$ cat config.mk
export PLATFORM = ihp-sg13g2
export DESIGN_NAME = if_fetch_stage
export DESIGN_NICKNAME = d
export VERILOG_FILES = /design/src/rtl/if_fetch_stage.sv
export SDC_FILE = /design/constraint.sdc
export NUM_CORES = 1
export LEC_CHECK = 0
export ABC_AREA = 1
export BUFFER_PORTS_ARGS = -buffer_cell sg13g2_buf_2
export CAP_MARGIN = 20
export CORE_MARGIN = 20
export CORE_UTILIZATION = 55
export DETAILED_ROUTE_END_ITERATION = 6
export PLACE_DENSITY = 0.89
export SYNTH_ARGS = -nofsm -noshare
export SYNTH_HDL_FRONTEND = slang
export SYNTH_SLANG_ARGS = --single-unit
$ cat constraint.sdc
create_clock -name clk -period 4.8 [get_ports clk]
set_input_delay 0 -clock clk [delete_from_list [all_inputs] [get_ports clk]]
set_output_delay 0 -clock clk [all_outputs]
set_load 0.05 [all_outputs]
$ cat src/rtl/if_fetch_stage.sv
// Instruction-fetch stage: takes the PC, runs a request/ready handshake with
// instruction memory, and delivers {pc, pc+4, instr} into the IF/ID register.
// A one-entry hold buffer absorbs a word that completes while decode is stalled.
// A flush kills both IF/ID and the hold buffer. A request already in flight is
// drained through DISCARD with its address held stable.
//
// Handshake semantics:
//   memory side: a transfer completes on any edge where imem_req=1 and
//   imem_ready=1. While imem_req=1 and imem_ready=0 the address is stable.
//   decode side: IF/ID is consumed on any edge where ifid_valid=1 and
//   id_stall=0. A flush on the same edge takes priority.
module if_fetch_stage #(
  parameter logic RESET_PC_HOLD = 1'b1
) (
  input  logic        clk,
  input  logic        rst,
  input  logic [31:0] pc_in,
  output logic        pc_hold,
  input  logic        flush,
  output logic        imem_req,
  output logic [31:0] imem_addr,
  input  logic        imem_ready,
  input  logic [31:0] imem_rdata,
  input  logic        id_stall,
  output logic        ifid_valid,
  output logic [31:0] ifid_pc,
  output logic [31:0] ifid_pc4,
  output logic [31:0] ifid_instr,
  output logic [1:0]  dbg_state,
  output logic        dbg_hb_valid
);

  // Debug encoding visible on dbg_state: 0=IDLE 1=FETCH 2=HOLD 3=DISCARD
  typedef enum logic [1:0] {
    S_IDLE    = 2'd0,
    S_FETCH   = 2'd1,
    S_HOLD    = 2'd2,
    S_DISCARD = 2'd3
  } state_t;

  state_t      state;
  state_t      state_nxt;

  // Address of the most recent FETCH request. DISCARD replays it to memory.
  logic [31:0] req_addr;

  logic        hb_valid;
  logic [31:0] hb_pc;
  logic [31:0] hb_pc4;
  logic [31:0] hb_instr;

  logic        flush_kill;     // clear IF/ID and hold buffer this edge
  logic        load_ifid_mem;  // IF/ID <= fresh memory word
  logic        load_ifid_hb;   // IF/ID <= hold buffer
  logic        load_hb;        // hold buffer <= fresh memory word
  logic        bubble;         // IF/ID consumed with nothing to replace it
  logic [31:0] pc_plus4;

  // Wraps modulo 2^32 and has no alignment check.
  assign pc_plus4     = pc_in + 32'd4;
  assign dbg_state    = state;
  assign dbg_hb_valid = hb_valid;

  // Next-state, memory request, PC hold and datapath load enables
  always_comb begin
    state_nxt     = state;
    imem_req      = 1'b0;
    imem_addr     = req_addr;
    pc_hold       = 1'b1;
    flush_kill    = 1'b0;
    load_ifid_mem = 1'b0;
    load_ifid_hb  = 1'b0;
    load_hb       = 1'b0;
    bubble        = 1'b0;
    case (state)
      S_IDLE: begin
        pc_hold    = RESET_PC_HOLD;
        flush_kill = flush;
        state_nxt  = S_FETCH;
      end
      S_FETCH: begin
        imem_req  = 1'b1;
        imem_addr = pc_in;
        if (flush) begin
          // A completing word is dropped. Otherwise drain the open request.
          flush_kill = 1'b1;
          state_nxt  = imem_ready ? S_FETCH : S_DISCARD;
        end else if (imem_ready) begin
          pc_hold = 1'b0;
          if (!ifid_valid || !id_stall) begin
            load_ifid_mem = 1'b1;
          end else begin
            load_hb   = 1'b1;
            state_nxt = S_HOLD;
          end
        end else if (!id_stall) begin
          bubble = 1'b1;
        end
      end
      S_HOLD: begin
        if (flush) begin
          flush_kill = 1'b1;
          state_nxt  = S_FETCH;
        end else if (!id_stall) begin
          load_ifid_hb = 1'b1;
          state_nxt    = S_FETCH;
        end
      end
      S_DISCARD: begin
        // The stale request stays on the bus until memory answers.
        imem_req = 1'b1;
        if (flush) begin
          flush_kill = 1'b1;
        end else if (imem_ready) begin
          state_nxt = S_FETCH;
        end
      end
      default: begin
        state_nxt = S_IDLE;
      end
    endcase
  end

  // State register
  always_ff @(posedge clk or posedge rst) begin
    if (rst) begin
      state <= S_IDLE;
    end else begin
      state <= state_nxt;
    end
  end

  // Capture the request address on every FETCH cycle
  always_ff @(posedge clk or posedge rst) begin
    if (rst) begin
      req_addr <= 32'd0;
    end else if (state == S_FETCH) begin
      req_addr <= pc_in;
    end
  end

  // IF/ID pipeline register
  always_ff @(posedge clk or posedge rst) begin
    if (rst) begin
      ifid_valid <= 1'b0;
      ifid_pc    <= 32'd0;
      ifid_pc4   <= 32'd0;
      ifid_instr <= 32'd0;
    end else if (flush_kill) begin
      ifid_valid <= 1'b0;
    end else if (load_ifid_mem) begin
      ifid_valid <= 1'b1;
      ifid_pc    <= pc_in;
      ifid_pc4   <= pc_plus4;
      ifid_instr <= imem_rdata;
    end else if (load_ifid_hb) begin
      ifid_valid <= 1'b1;
      ifid_pc    <= hb_pc;
      ifid_pc4   <= hb_pc4;
      ifid_instr <= hb_instr;
    end else if (bubble) begin
      ifid_valid <= 1'b0;
    end
  end

  // One-entry hold buffer for a word that arrives while decode is stalled
  always_ff @(posedge clk or posedge rst) begin
    if (rst) begin
      hb_valid <= 1'b0;
      hb_pc    <= 32'd0;
      hb_pc4   <= 32'd0;
      hb_instr <= 32'd0;
    end else if (flush_kill) begin
      hb_valid <= 1'b0;
    end else if (load_hb) begin
      hb_valid <= 1'b1;
      hb_pc    <= pc_in;
      hb_pc4   <= pc_plus4;
      hb_instr <= imem_rdata;
    end else if (load_ifid_hb) begin
      hb_valid <= 1'b0;
    end
  end

endmodule

==> results of run 1 <==
==> synth_stat cells <==
cell type,count
mux2_1,39
nand3_1,13
nand2b_1,7
a22oi_1,78
nand4_1,4
buf_4,2
nand2_2,1
nor2_1,65
buf_2,1
nor2b_1,4
nor3_2,4
o21ai_1,116
buf_1,58
nand2_1,80
nor2_2,1
a21o_1,11
xnor2_1,17
a21oi_1,84
inv_1,125
nor4_1,1
xor2_1,1
nor3_1,4
dfrbpq_1,224
==> power groups by stage <==
| stage | combinational (mW) | sequential [mW] | clock [mW] |
|---|---|---|---|
| floorplan | 0.870 | 4.64 | 0 |
| global placement | 2.12 | 4.01 | 0 |
| detailed placement | 2.16 | 4.05 | 0 |
| CTS | 2.22 | 4.04 | 1.42 |
| global route | 2.38 | 4.11 | 1.49 |
| finish | 2.23 | 4.05 | 1.43 |
==> layout make-up <==
class,count,area [µm²],share of cell area (%)
inverters,125,680,3.09
repair buffers,381,3740,17.0
clock buffers,33,1390,6.31
flip-flops and latches,224,11000,49.9
multi-input cells,530,5220,23.7
==> final timing paths <==
kind / from / to / slack [ns] / cells past startpoint
max in group asynchronous: rst / hb_pc4[19] / 3.36 / 8
max: pc_in[2] / ifid_pc4[31] / 1.98 / 14
min: rst / hb_instr[31] / 0.03 / 2
min reg2reg: hb_pc4[29] / hb_pc4[29] / 0.30 / 2
min in group clk: imem_rdata[23] / hb_instr[23] / 0.27 / 3
max reg2reg: dbg_state[1] / ifid_instr[10] / 2.51 / 11
==> metrics by stage <==
step / setup WS (ns) / util (%) / power [mW]
finish: 1.98 / 71.4 / 7.71
global route: 1.68 / 71.4 / 7.98
CTS: 2.04 / 71.4 / 7.68
detailed placement: 2.09 / 63.4 / 6.21
global placement: 2.28 / 63.4 / 6.14
floorplan: 0.801 / - / 5.51
==> logic make-up after synthesis <==
| kind of cell | Yosys count | share of synthesized area [%] |
|---|---|---|
| compound gates | 289 | 16.2 |
| xor+xnor | 18 | 1.51 |
| buf+inv | 186 | 6.57 |
| flops | 224 | 63.3 |
| mux | 39 | 4.08 |
| simple gates | 184 | 8.35 |
==> cells in the final DEF, fill, tap and decap left out, types with 39 or more instances in the layout <==
| cell type | count |
|---|---|
| buf_1 | 112 |
| dfrbpq_1 | 224 |
| o21ai_1 | 116 |
| a22oi_1 | 78 |
| mux2_1 | 39 |
| buf_2 | 202 |
| dlygate4sd3_1 | 67 |
| a21oi_1 | 84 |
| inv_1 | 125 |
| nand2_1 | 80 |
| nor2_1 | 65 |
==> metal layers <==
metal	routed length, µm	up-vias	GRT usage (%)
Metal1	-	4045	-
Metal2	21200	3922	28.6
Metal3	16400	289	15.6
Metal4	1840	0	0.538
Metal5	0	-	0
==> state kept, by name (all words and copies together), names as in the netlist <==
register and count:
ifid_valid 1, dbg_hb_valid 1, dbg_state 2, ifid_instr 32, ifid_pc 32, hb_pc4 30, hb_pc 32, req_addr 32
ifid_pc4 30, hb_instr 32
==> what timing repair did <==
item,4_1_cts,5_1_grt
endpoints found under the hold margin,167,0
gates resized for setup,0,0
hold buffers,67,0
setup endpoints to repair,0,0
==> results.sh, run 1 <==
export IMPL_layout_drive_gt1_share_pct=18.6
export IMPL_fin_crit_sh_pct=58.8
export IMPL_worst_pin_slew_ns=0.393
export IMPL_hold_path_class="in2async"
export IMPL_crit_type="in2reg"
export IMPL_maxSlewHeadroom_pct=84.3
export IMPL_pwr_share_seq_pct=52.5
export IMPL_clock_path_buffers=3
export IMPL_io_pins=203
export IMPL_n_tap_cell=0
export IMPL_gp_congestion=0.569
export IMPL_via_count=8256
export IMPL_drc=0
export IMPL_cts_buffers=33
export IMPL_grt_overflow=0
export IMPL_hold_slack_ns=0.0254
export IMPL_cts_setup_buffers=0
export IMPL_syn_avg_cell_area_um2=18.4
export IMPL_syn_nets=1009
export IMPL_drt_initial_drc_count=540
export IMPL_crit_buf_inv=2
export IMPL_fin_area_um2=22000
export IMPL_yosysTopAreaCell="dfrbpq_1"
export IMPL_drt_first_pass_iters=5
export IMPL_synth_seq_cells=224
export IMPL_finalHoldViolations=0
export IMPL_peakVddDrop_v=0.00403
export IMPL_crit_required_ns=4.98
export IMPL_crit_path_frequent_cell="nor3_2"
export IMPL_nFillCells=1234
export IMPL_drt_antenna_violating_nets=0
export IMPL_drv_fanout=0
export IMPL_coreArea_um2=30800
export IMPL_crit_family="simple AND/OR/NAND/NOR gates"
export IMPL_synth_distinct_cells=23
export IMPL_drt_wl_total_mm=39.5
export IMPL_num_antenna_cells=0
export IMPL_drv_cap=0
export IMPL_internal_power_mw=5.34
export IMPL_cp_start_kind="input port"
export IMPL_p_sw_mw=2.37
export IMPL_end_kind="flop"
export IMPL_setup_viol=0
export IMPL_grt_pass1_wl_mm=60.4
export IMPL_yosysSeqAreaShare_pct=63.3
export IMPL_crit_chain="dlygate4sd3_1 > buf_2 > nand3_1 > nor3_2 > nand4_1 > nor3_2 > nand4_1 > nor3_2 > nand4_1 > nor3_2 > nand3_1 > nand2_2 > nand3_1 > nand2_1"
export IMPL_rsz0062_at_grt="false"
export IMPL_antenna_found_initial=0
export IMPL_final_cells=1293
export IMPL_grt_start_max_net_pins=9
export IMPL_clockPowerShare_pct=18.5
export IMPL_synthCells=940
export IMPL_dp_cells=1193
export IMPL_die_w_um=218
export IMPL_track_usage_pct=10.8
export IMPL_htreeDepth=2
export IMPL_yosys_warnings=1
export IMPL_viasPerCell=6.39
export IMPL_placed_area_um2=19500
export IMPL_arrival_ns=3.00
export IMPL_grt_pass1_vias=8294
export IMPL_nets=1364
export IMPL_wire_per_inst_um=30.6
export IMPL_die_area_um2=47300
export IMPL_synth_top_cell_area_share_pct=63.3
export IMPL_synthToLayoutAreaGrowth_pct=26.9
export IMPL_p_comb_share_pct=29.0
export IMPL_cts_root_buf="buf_8"
export IMPL_p_per_area_nw_per_um2=350
export IMPL_port_buffers=202
export IMPL_num_rows=46
export IMPL_die_h_um=218
export IMPL_status="complete, no violations"
export IMPL_post_route_min_period_ns=2.82
export IMPL_clkLatencyLatePin_ns=0.30
export IMPL_skew_ns=0.00807
export IMPL_tns_ns=0
export IMPL_max_freq_mhz=354
export IMPL_dpl_hpwl_mm=27.9
export IMPL_max_stage_delay_ns=0.40
export IMPL_initial_core_util_pct=56.3
export IMPL_power_switching_share_pct=30.8
export IMPL_path_clk_slew_ns=0.03
export IMPL_synthesis_area_um2=17300
export IMPL_power_leakage_nw=743
export IMPL_critPathMaxFanout=6
export IMPL_tritoncts="done"
export IMPL_synth_area_leaders="dfrbpq_1 (63%), o21ai_1 (6.1%), a22oi_1 (4.9%)"
export IMPL_slew_violations=0
export IMPL_cp_slowest_cell="nand4_1"
export IMPL_cts_sinks=224
Note: power is estimated with default switching activity, not from simulation.
==> run 2, diff against run 1 <==
CORE_UTILIZATION = 50   (was 55)
PLACE_DENSITY = 0.85   (was 0.89)
clock period = 2.5 ns   (was 4.8 ns; I/O delays follow)
==> run 2 against run 1 <==
  * Highest routed layer unchanged
  * Largest power group unchanged
  * Clock-buffer cell count stayed put
  * Combinational power increased by 94%
  * Worst setup slack got worse by 1.8 ns
  * Utilization shrank 5.7 points
  * Critical endpoint is now hb_pc4[31]
  * Die area grew 8.1%
  * Sequential share of layout area decreased by 0.38 points
  * Worst hold slack better by 0.0040 ns
  * Sequential power rose by 92%
  * First-iteration DRC count is 14% lower
==> results.sh, run 2 (synthesis results as in run 1) <==
export IMPL_rsz0062_at_grt="false"
export IMPL_dpl_worst_slack_ns=-0.0634
export IMPL_post_route_min_period_ns=2.29
export IMPL_crit_required_ns=2.68
export IMPL_power_leakage_nw=910
export IMPL_cp_start_kind="input port"
export IMPL_finalHoldViolations=0
export IMPL_port_buffers=202
export IMPL_dpl_hpwl_mm=29.0
export IMPL_fin_ws_ns=0.211
export IMPL_skew_ns=0.00703
export IMPL_coreArea_um2=33700
export IMPL_dp_cells=1204
export IMPL_die_area_um2=51200
export IMPL_hold_slack_ns=0.0294
export IMPL_end_kind="flop"
export IMPL_peakVddDrop_v=0.00729
export IMPL_drc=0
export IMPL_die_w_um=226
export IMPL_hold_path_class="in2reg"
export IMPL_track_usage_pct=9.99
export IMPL_drt_first_pass_iters=5
export IMPL_layout_common_cells="dfrbpq_1 (224), buf_2 (207), inv_1 (124), buf_1 (120), o21ai_1 (116)"
export IMPL_maxSlewHeadroom_pct=84.9
export IMPL_drt_wl_total_mm=39.7
export IMPL_cts_root_buf="buf_8"
export IMPL_clock_path_buffers=3
export IMPL_arrival_ns=2.47
export IMPL_htreeDepth=2
export IMPL_tritoncts="done"
export IMPL_nFillCells=1471
export IMPL_drt_antenna_violating_nets=0
export IMPL_cts_resized=0
export IMPL_synthToLayoutAreaGrowth_pct=27.9
export IMPL_num_antenna_cells=0
export IMPL_final_common_cell="dfrbpq_1"
export IMPL_gp_congestion=0.565
export IMPL_grt_pass1_vias=8394
export IMPL_grt_pass1_wl_mm=60.3
export IMPL_worst_pin_slew_ns=0.378
export IMPL_wire_per_inst_um=30.3
export IMPL_layout_drive_gt1_share_pct=19.0
export IMPL_antenna_found_initial=0
export IMPL_p_per_area_nw_per_um2=669
export IMPL_max_freq_mhz=437
export IMPL_num_rows=48
export IMPL_die_h_um=226
export IMPL_path_clk_slew_ns=0.03
export IMPL_drt_initial_drc_count=463
export IMPL_final_cells=1310
export IMPL_setup_viol=0
export IMPL_grt_start_max_net_pins=9
export IMPL_n_tap_cell=0
export IMPL_crit_type="in2reg"
export IMPL_drv_fanout=0
export IMPL_initial_core_util_pct=51.4
export IMPL_via_count=8164
export IMPL_cts_sinks=224
export IMPL_grt_overflow=0
export IMPL_clkLatencyLatePin_ns=0.30
export IMPL_io_pins=203
export IMPL_critPathMaxFanout=6
export IMPL_nets=1381
export IMPL_cts_buffers=33
export IMPL_drv_cap=0
export IMPL_slew_violations=0
export IMPL_status="complete, no violations"
export IMPL_viasPerCell=6.23
export IMPL_fin_crit_sh_pct=91.6
run 2: changes by cell type in the layout (fill, tap and decap cells not counted):
cell,delta
buf_4,+2
inv_2,+1
inv_1,-1
dlygate4sd3_1,+2
buf_2,+5
buf_1,+8
run 2: area by class of cell:
type / instances / area [µm²] / share of cell area (%)
Inverter: 125 / 682 / 3.08
Multi-Input combinational cell: 530 / 5220 / 23.5
Clock buffer: 33 / 1390 / 6.26
Timing Repair Buffer: 398 / 3900 / 17.6
Sequential cell: 224 / 11000 / 49.5
run 2: critical path, stage by stage:
cell and delay, ns:
dlygate4sd3_1 0.35, buf_2 0.10, inv_1 0.08, nor3_2 0.17, nand4_1 0.14, buf_2 0.12, nor3_2 0.14, nand4_1 0.25
nor3_2 0.21, nand4_1 0.16, buf_4 0.12, nor3_2 0.20, nand3_1 0.23, nand2_2 0.07, nand3_1 0.08, nand2_1 0.05
run 2: final timing paths:
path | start | endpoint | slack [ns] | depth (start not counted)
worst max-delay path | pc_in[5] | hb_pc4[31] | 0.21 | 16
worst min-delay path | pc_in[4] | hb_pc4[4] | 0.03 | 4
worst max register to register | dbg_state[1] | dbg_state[1] | 0.44 | 9
worst min register to register | hb_pc4[29] | hb_pc4[29] | 0.29 | 2
max in group asynchronous | rst | ifid_pc4[18] | 1.24 | 7
min in group asynchronous | rst | req_addr[25] | 0.38 | 3
run 2: power by group:
part	internal, mW	switching [mW]
clock network	1.76	0.987
logic	1.30	3.01
registers	7.20	0.560
total	10.3	4.56
run 2: metal layers:
metal | vias up | track usage [%] | routed length (µm)
Metal1 | 4079 | - | -
Metal2 | 3820 | 26.3 | 21300
Metal3 | 265 | 14.7 | 16700
Metal4 | 0 | 0.300 | 1680
Metal5 | - | 0 | 0
run 2: through the flow:
step / utilization [%] / total power [mW] / area (µm²) / setup TNS [ns]
CTS: 65.7 / 14.8 / 22100 / 0
finish: 65.8 / 14.8 / 22200 / 0
global placement: 58.2 / 11.8 / 19600 / 0
floorplan: - / 10.5 / 17300 / 0
global route: 65.8 / 15.4 / 22200 / 0
detailed placement: 58.2 / 12.0 / 19600 / -0.156
run 2: timing repair:
action	in CTS	in global routing
setup buffers	0	4
hold buffers	69	0
setup endpoints to repair	0	15
hold endpoints to repair	170	0
==> run 3, diff against run 2 <==
CORE_ASPECT_RATIO = 1.5   (was unset)
==> run 3 against run 2 <==
  * Total power about the same
  * Worst setup slack better by 0.16 ns
  * Sequential share of layout area about the same
  * First-iteration DRC count up 12%
  * Critical path depth down 1
  * Maximum frequency up 7.6%
  * Worst hold slack better by 0.016 ns
  * Register-to-register slack worse by 0.06 ns
  * Sequential power about the same
  * Largest power group unchanged
  * Clock skew up 0.0036 ns
  * Utilization down 0.28 points
==> results.sh, run 3 (synthesis results as in run 1) <==
export IMPL_max_stage_delay_ns=0.27
export IMPL_drt_wl_total_mm=39.7
export IMPL_die_h_um=268
export IMPL_post_route_min_period_ns=2.13
export IMPL_gp_congestion=0.527
export IMPL_antenna_found_initial=0
export IMPL_drv_cap=0
export IMPL_cts_root_buf="buf_8"
export IMPL_internal_power_mw=10.3
export IMPL_power_switching_share_pct=30.8
export IMPL_cts_buffers=33
export IMPL_max_freq_mhz=470
export IMPL_io_pins=203
export IMPL_r2r_start="dbg_state[0]"
export IMPL_dpl_worst_slack_ns=-0.164
export IMPL_die_w_um=192
export IMPL_grt_overflow=0
export IMPL_status="complete, no violations"
export IMPL_via_count=8258
export IMPL_crit_type="in2reg"
export IMPL_cp_slowest_cell="nand4_1"
export IMPL_p_sw_mw=4.57
export IMPL_port_buffers=202
export IMPL_min_from="pc_in[4]"
export IMPL_drc=0
export IMPL_arrival_ns=2.28
export IMPL_die_area_um2=51500
export IMPL_dpl_hpwl_mm=28.5
export IMPL_critPathMaxFanout=5
export IMPL_grt_start_max_net_pins=9
export IMPL_synthToLayoutAreaGrowth_pct=27.8
export IMPL_cp_start_kind="input port"
export IMPL_drt_first_pass_iters=4
export IMPL_slew_violations=0
export IMPL_tritoncts="done"
export IMPL_wire_per_inst_um=30.4
export IMPL_dr_wl_metal4_mm=1.74
export IMPL_pwr_share_seq_pct=52.4
export IMPL_routedLengthmetal2_mm=22.3
export IMPL_grt_pass1_vias=8100
export IMPL_drt_initial_drc_count=517
export IMPL_r2r_cells=10
export IMPL_initial_core_util_pct=51.2
export IMPL_peakVddDrop_v=0.00834
export IMPL_final_common_cell="dfrbpq_1"
export IMPL_maxSlewHeadroom_pct=88.6
export IMPL_p_per_area_nw_per_um2=669
export IMPL_rsz0062_at_grt="false"
export IMPL_fin_ws_ns=0.372
export IMPL_crit_path_start="pc_in[2]"
export IMPL_dp_cells=1196
export IMPL_final_cells=1304
export IMPL_cts_resized=0
export IMPL_fin_crit_sh_pct=85.1
export IMPL_drv_fanout=0
export IMPL_path_clk_slew_ns=0.03
export IMPL_skew_ns=0.0106
export IMPL_num_rows=59
export IMPL_viasPerCell=6.33
export IMPL_worstHoldPathCells=4
export IMPL_coreArea_um2=33800
export IMPL_hold_slack_ns=0.0458
export IMPL_worst_pin_slew_ns=0.286
export IMPL_wl_metal3_mm=15.7
export IMPL_hold_path_class="in2reg"
export IMPL_drt_antenna_violating_nets=0
export IMPL_crit_required_ns=2.65
export IMPL_power_leakage_nw=924
export IMPL_total_power_mw=14.8
export IMPL_htreeDepth=2
export IMPL_finalHoldViolations=0
export IMPL_end_kind="flop"
export IMPL_num_antenna_cells=0
export IMPL_track_usage_pct=9.89
export IMPL_n_tap_cell=0
export IMPL_r2r_setup_slack_ns=0.38
export IMPL_layout_common_cells="dfrbpq_1 (224), buf_2 (209), inv_1 (124), o21ai_1 (116), buf_1 (109)"
export IMPL_tns_ns=0
export IMPL_layout_drive_gt1_share_pct=19.2
export IMPL_grt_pass1_wl_mm=59.2
export IMPL_clockPowerShare_pct=18.6
export IMPL_crit_chain="buf_2 > nand3_1 > nor3_2 > nand4_1 > nor3_2 > nand4_1 > nor3_2 > nand4_1 > buf_4 > buf_1 > inv_1 > nand3_1 > a21oi_1 > nand2_1 > o21ai_1"
export IMPL_clkLatencyLatePin_ns=0.30
export IMPL_nets=1375
export IMPL_p_comb_share_pct=29.1
export IMPL_cts_sinks=224
export IMPL_clock_path_buffers=3
export IMPL_setup_viol=0
==> run 3: cell types whose count changed in the layout (fill, tap and decap cells not counted) <==
cell and delta:
buf_1 -11, buf_2 +2, dlygate4sd3_1 +3
==> run 3: final timing paths <==
kind,endpoint
hold reg to reg,hb_pc4[29]
max in group asynchronous,hb_pc[3]
setup reg to reg,ifid_pc[5]
hold / removal,hb_pc4[4]
setup / recovery,hb_pc4[23]
min in group asynchronous,ifid_pc[19]
==> run 3: routing by layer <==
layer | track usage, % | up-vias | part of all wire, %
Metal1 | - | 4059 | -
Metal4 | 0.265 | 2 | 4.4
Metal5 | 0 | - | 0.0076
Metal2 | 27.3 | 3914 | 56
Metal3 | 13.5 | 283 | 40
==> run 3: metrics by stage <==
step	cell area (µm²)	utilization, %
global placement	19600	57.8
detailed placement	19600	57.8
CTS	22100	65.4
global route	22200	65.5
floorplan	17300	-
finish	22200	65.5
==> run 3: cell type report <==
cell class | instances | area (µm²)
flip-flops and latches | 224 | 11000
multi-input cells | 530 | 5220
repair buffers | 392 | 3890
clock buffers | 33 | 1390
fillers | 1464 | 11700
inverters | 125 | 682
==> run 3: what timing repair did <==
action / in CTS / in global routing
setup endpoints to repair: 0 / 17
setup buffers: 0 / 3
hold buffers: 72 / 0
hold endpoints to repair: 168 / 0
==> run 3: critical path: cells and delay by family <==
kind	cells	cell delay (ns)
compound gates	2	0.21
simple gates	9	1.76
buf+inv	4	0.31
==> run 3: power groups by stage <==
stage | Clock, mW | Sequential (mW) | Combinational, mW
after floorplan | 0 | 8.86 | 1.67
after global placement | 0 | 7.71 | 4.09
after detailed placement | 0 | 7.77 | 4.19
after CTS | 2.75 | 7.75 | 4.30
after global routing | 2.88 | 7.87 | 4.59
final | 2.75 | 7.77 | 4.31
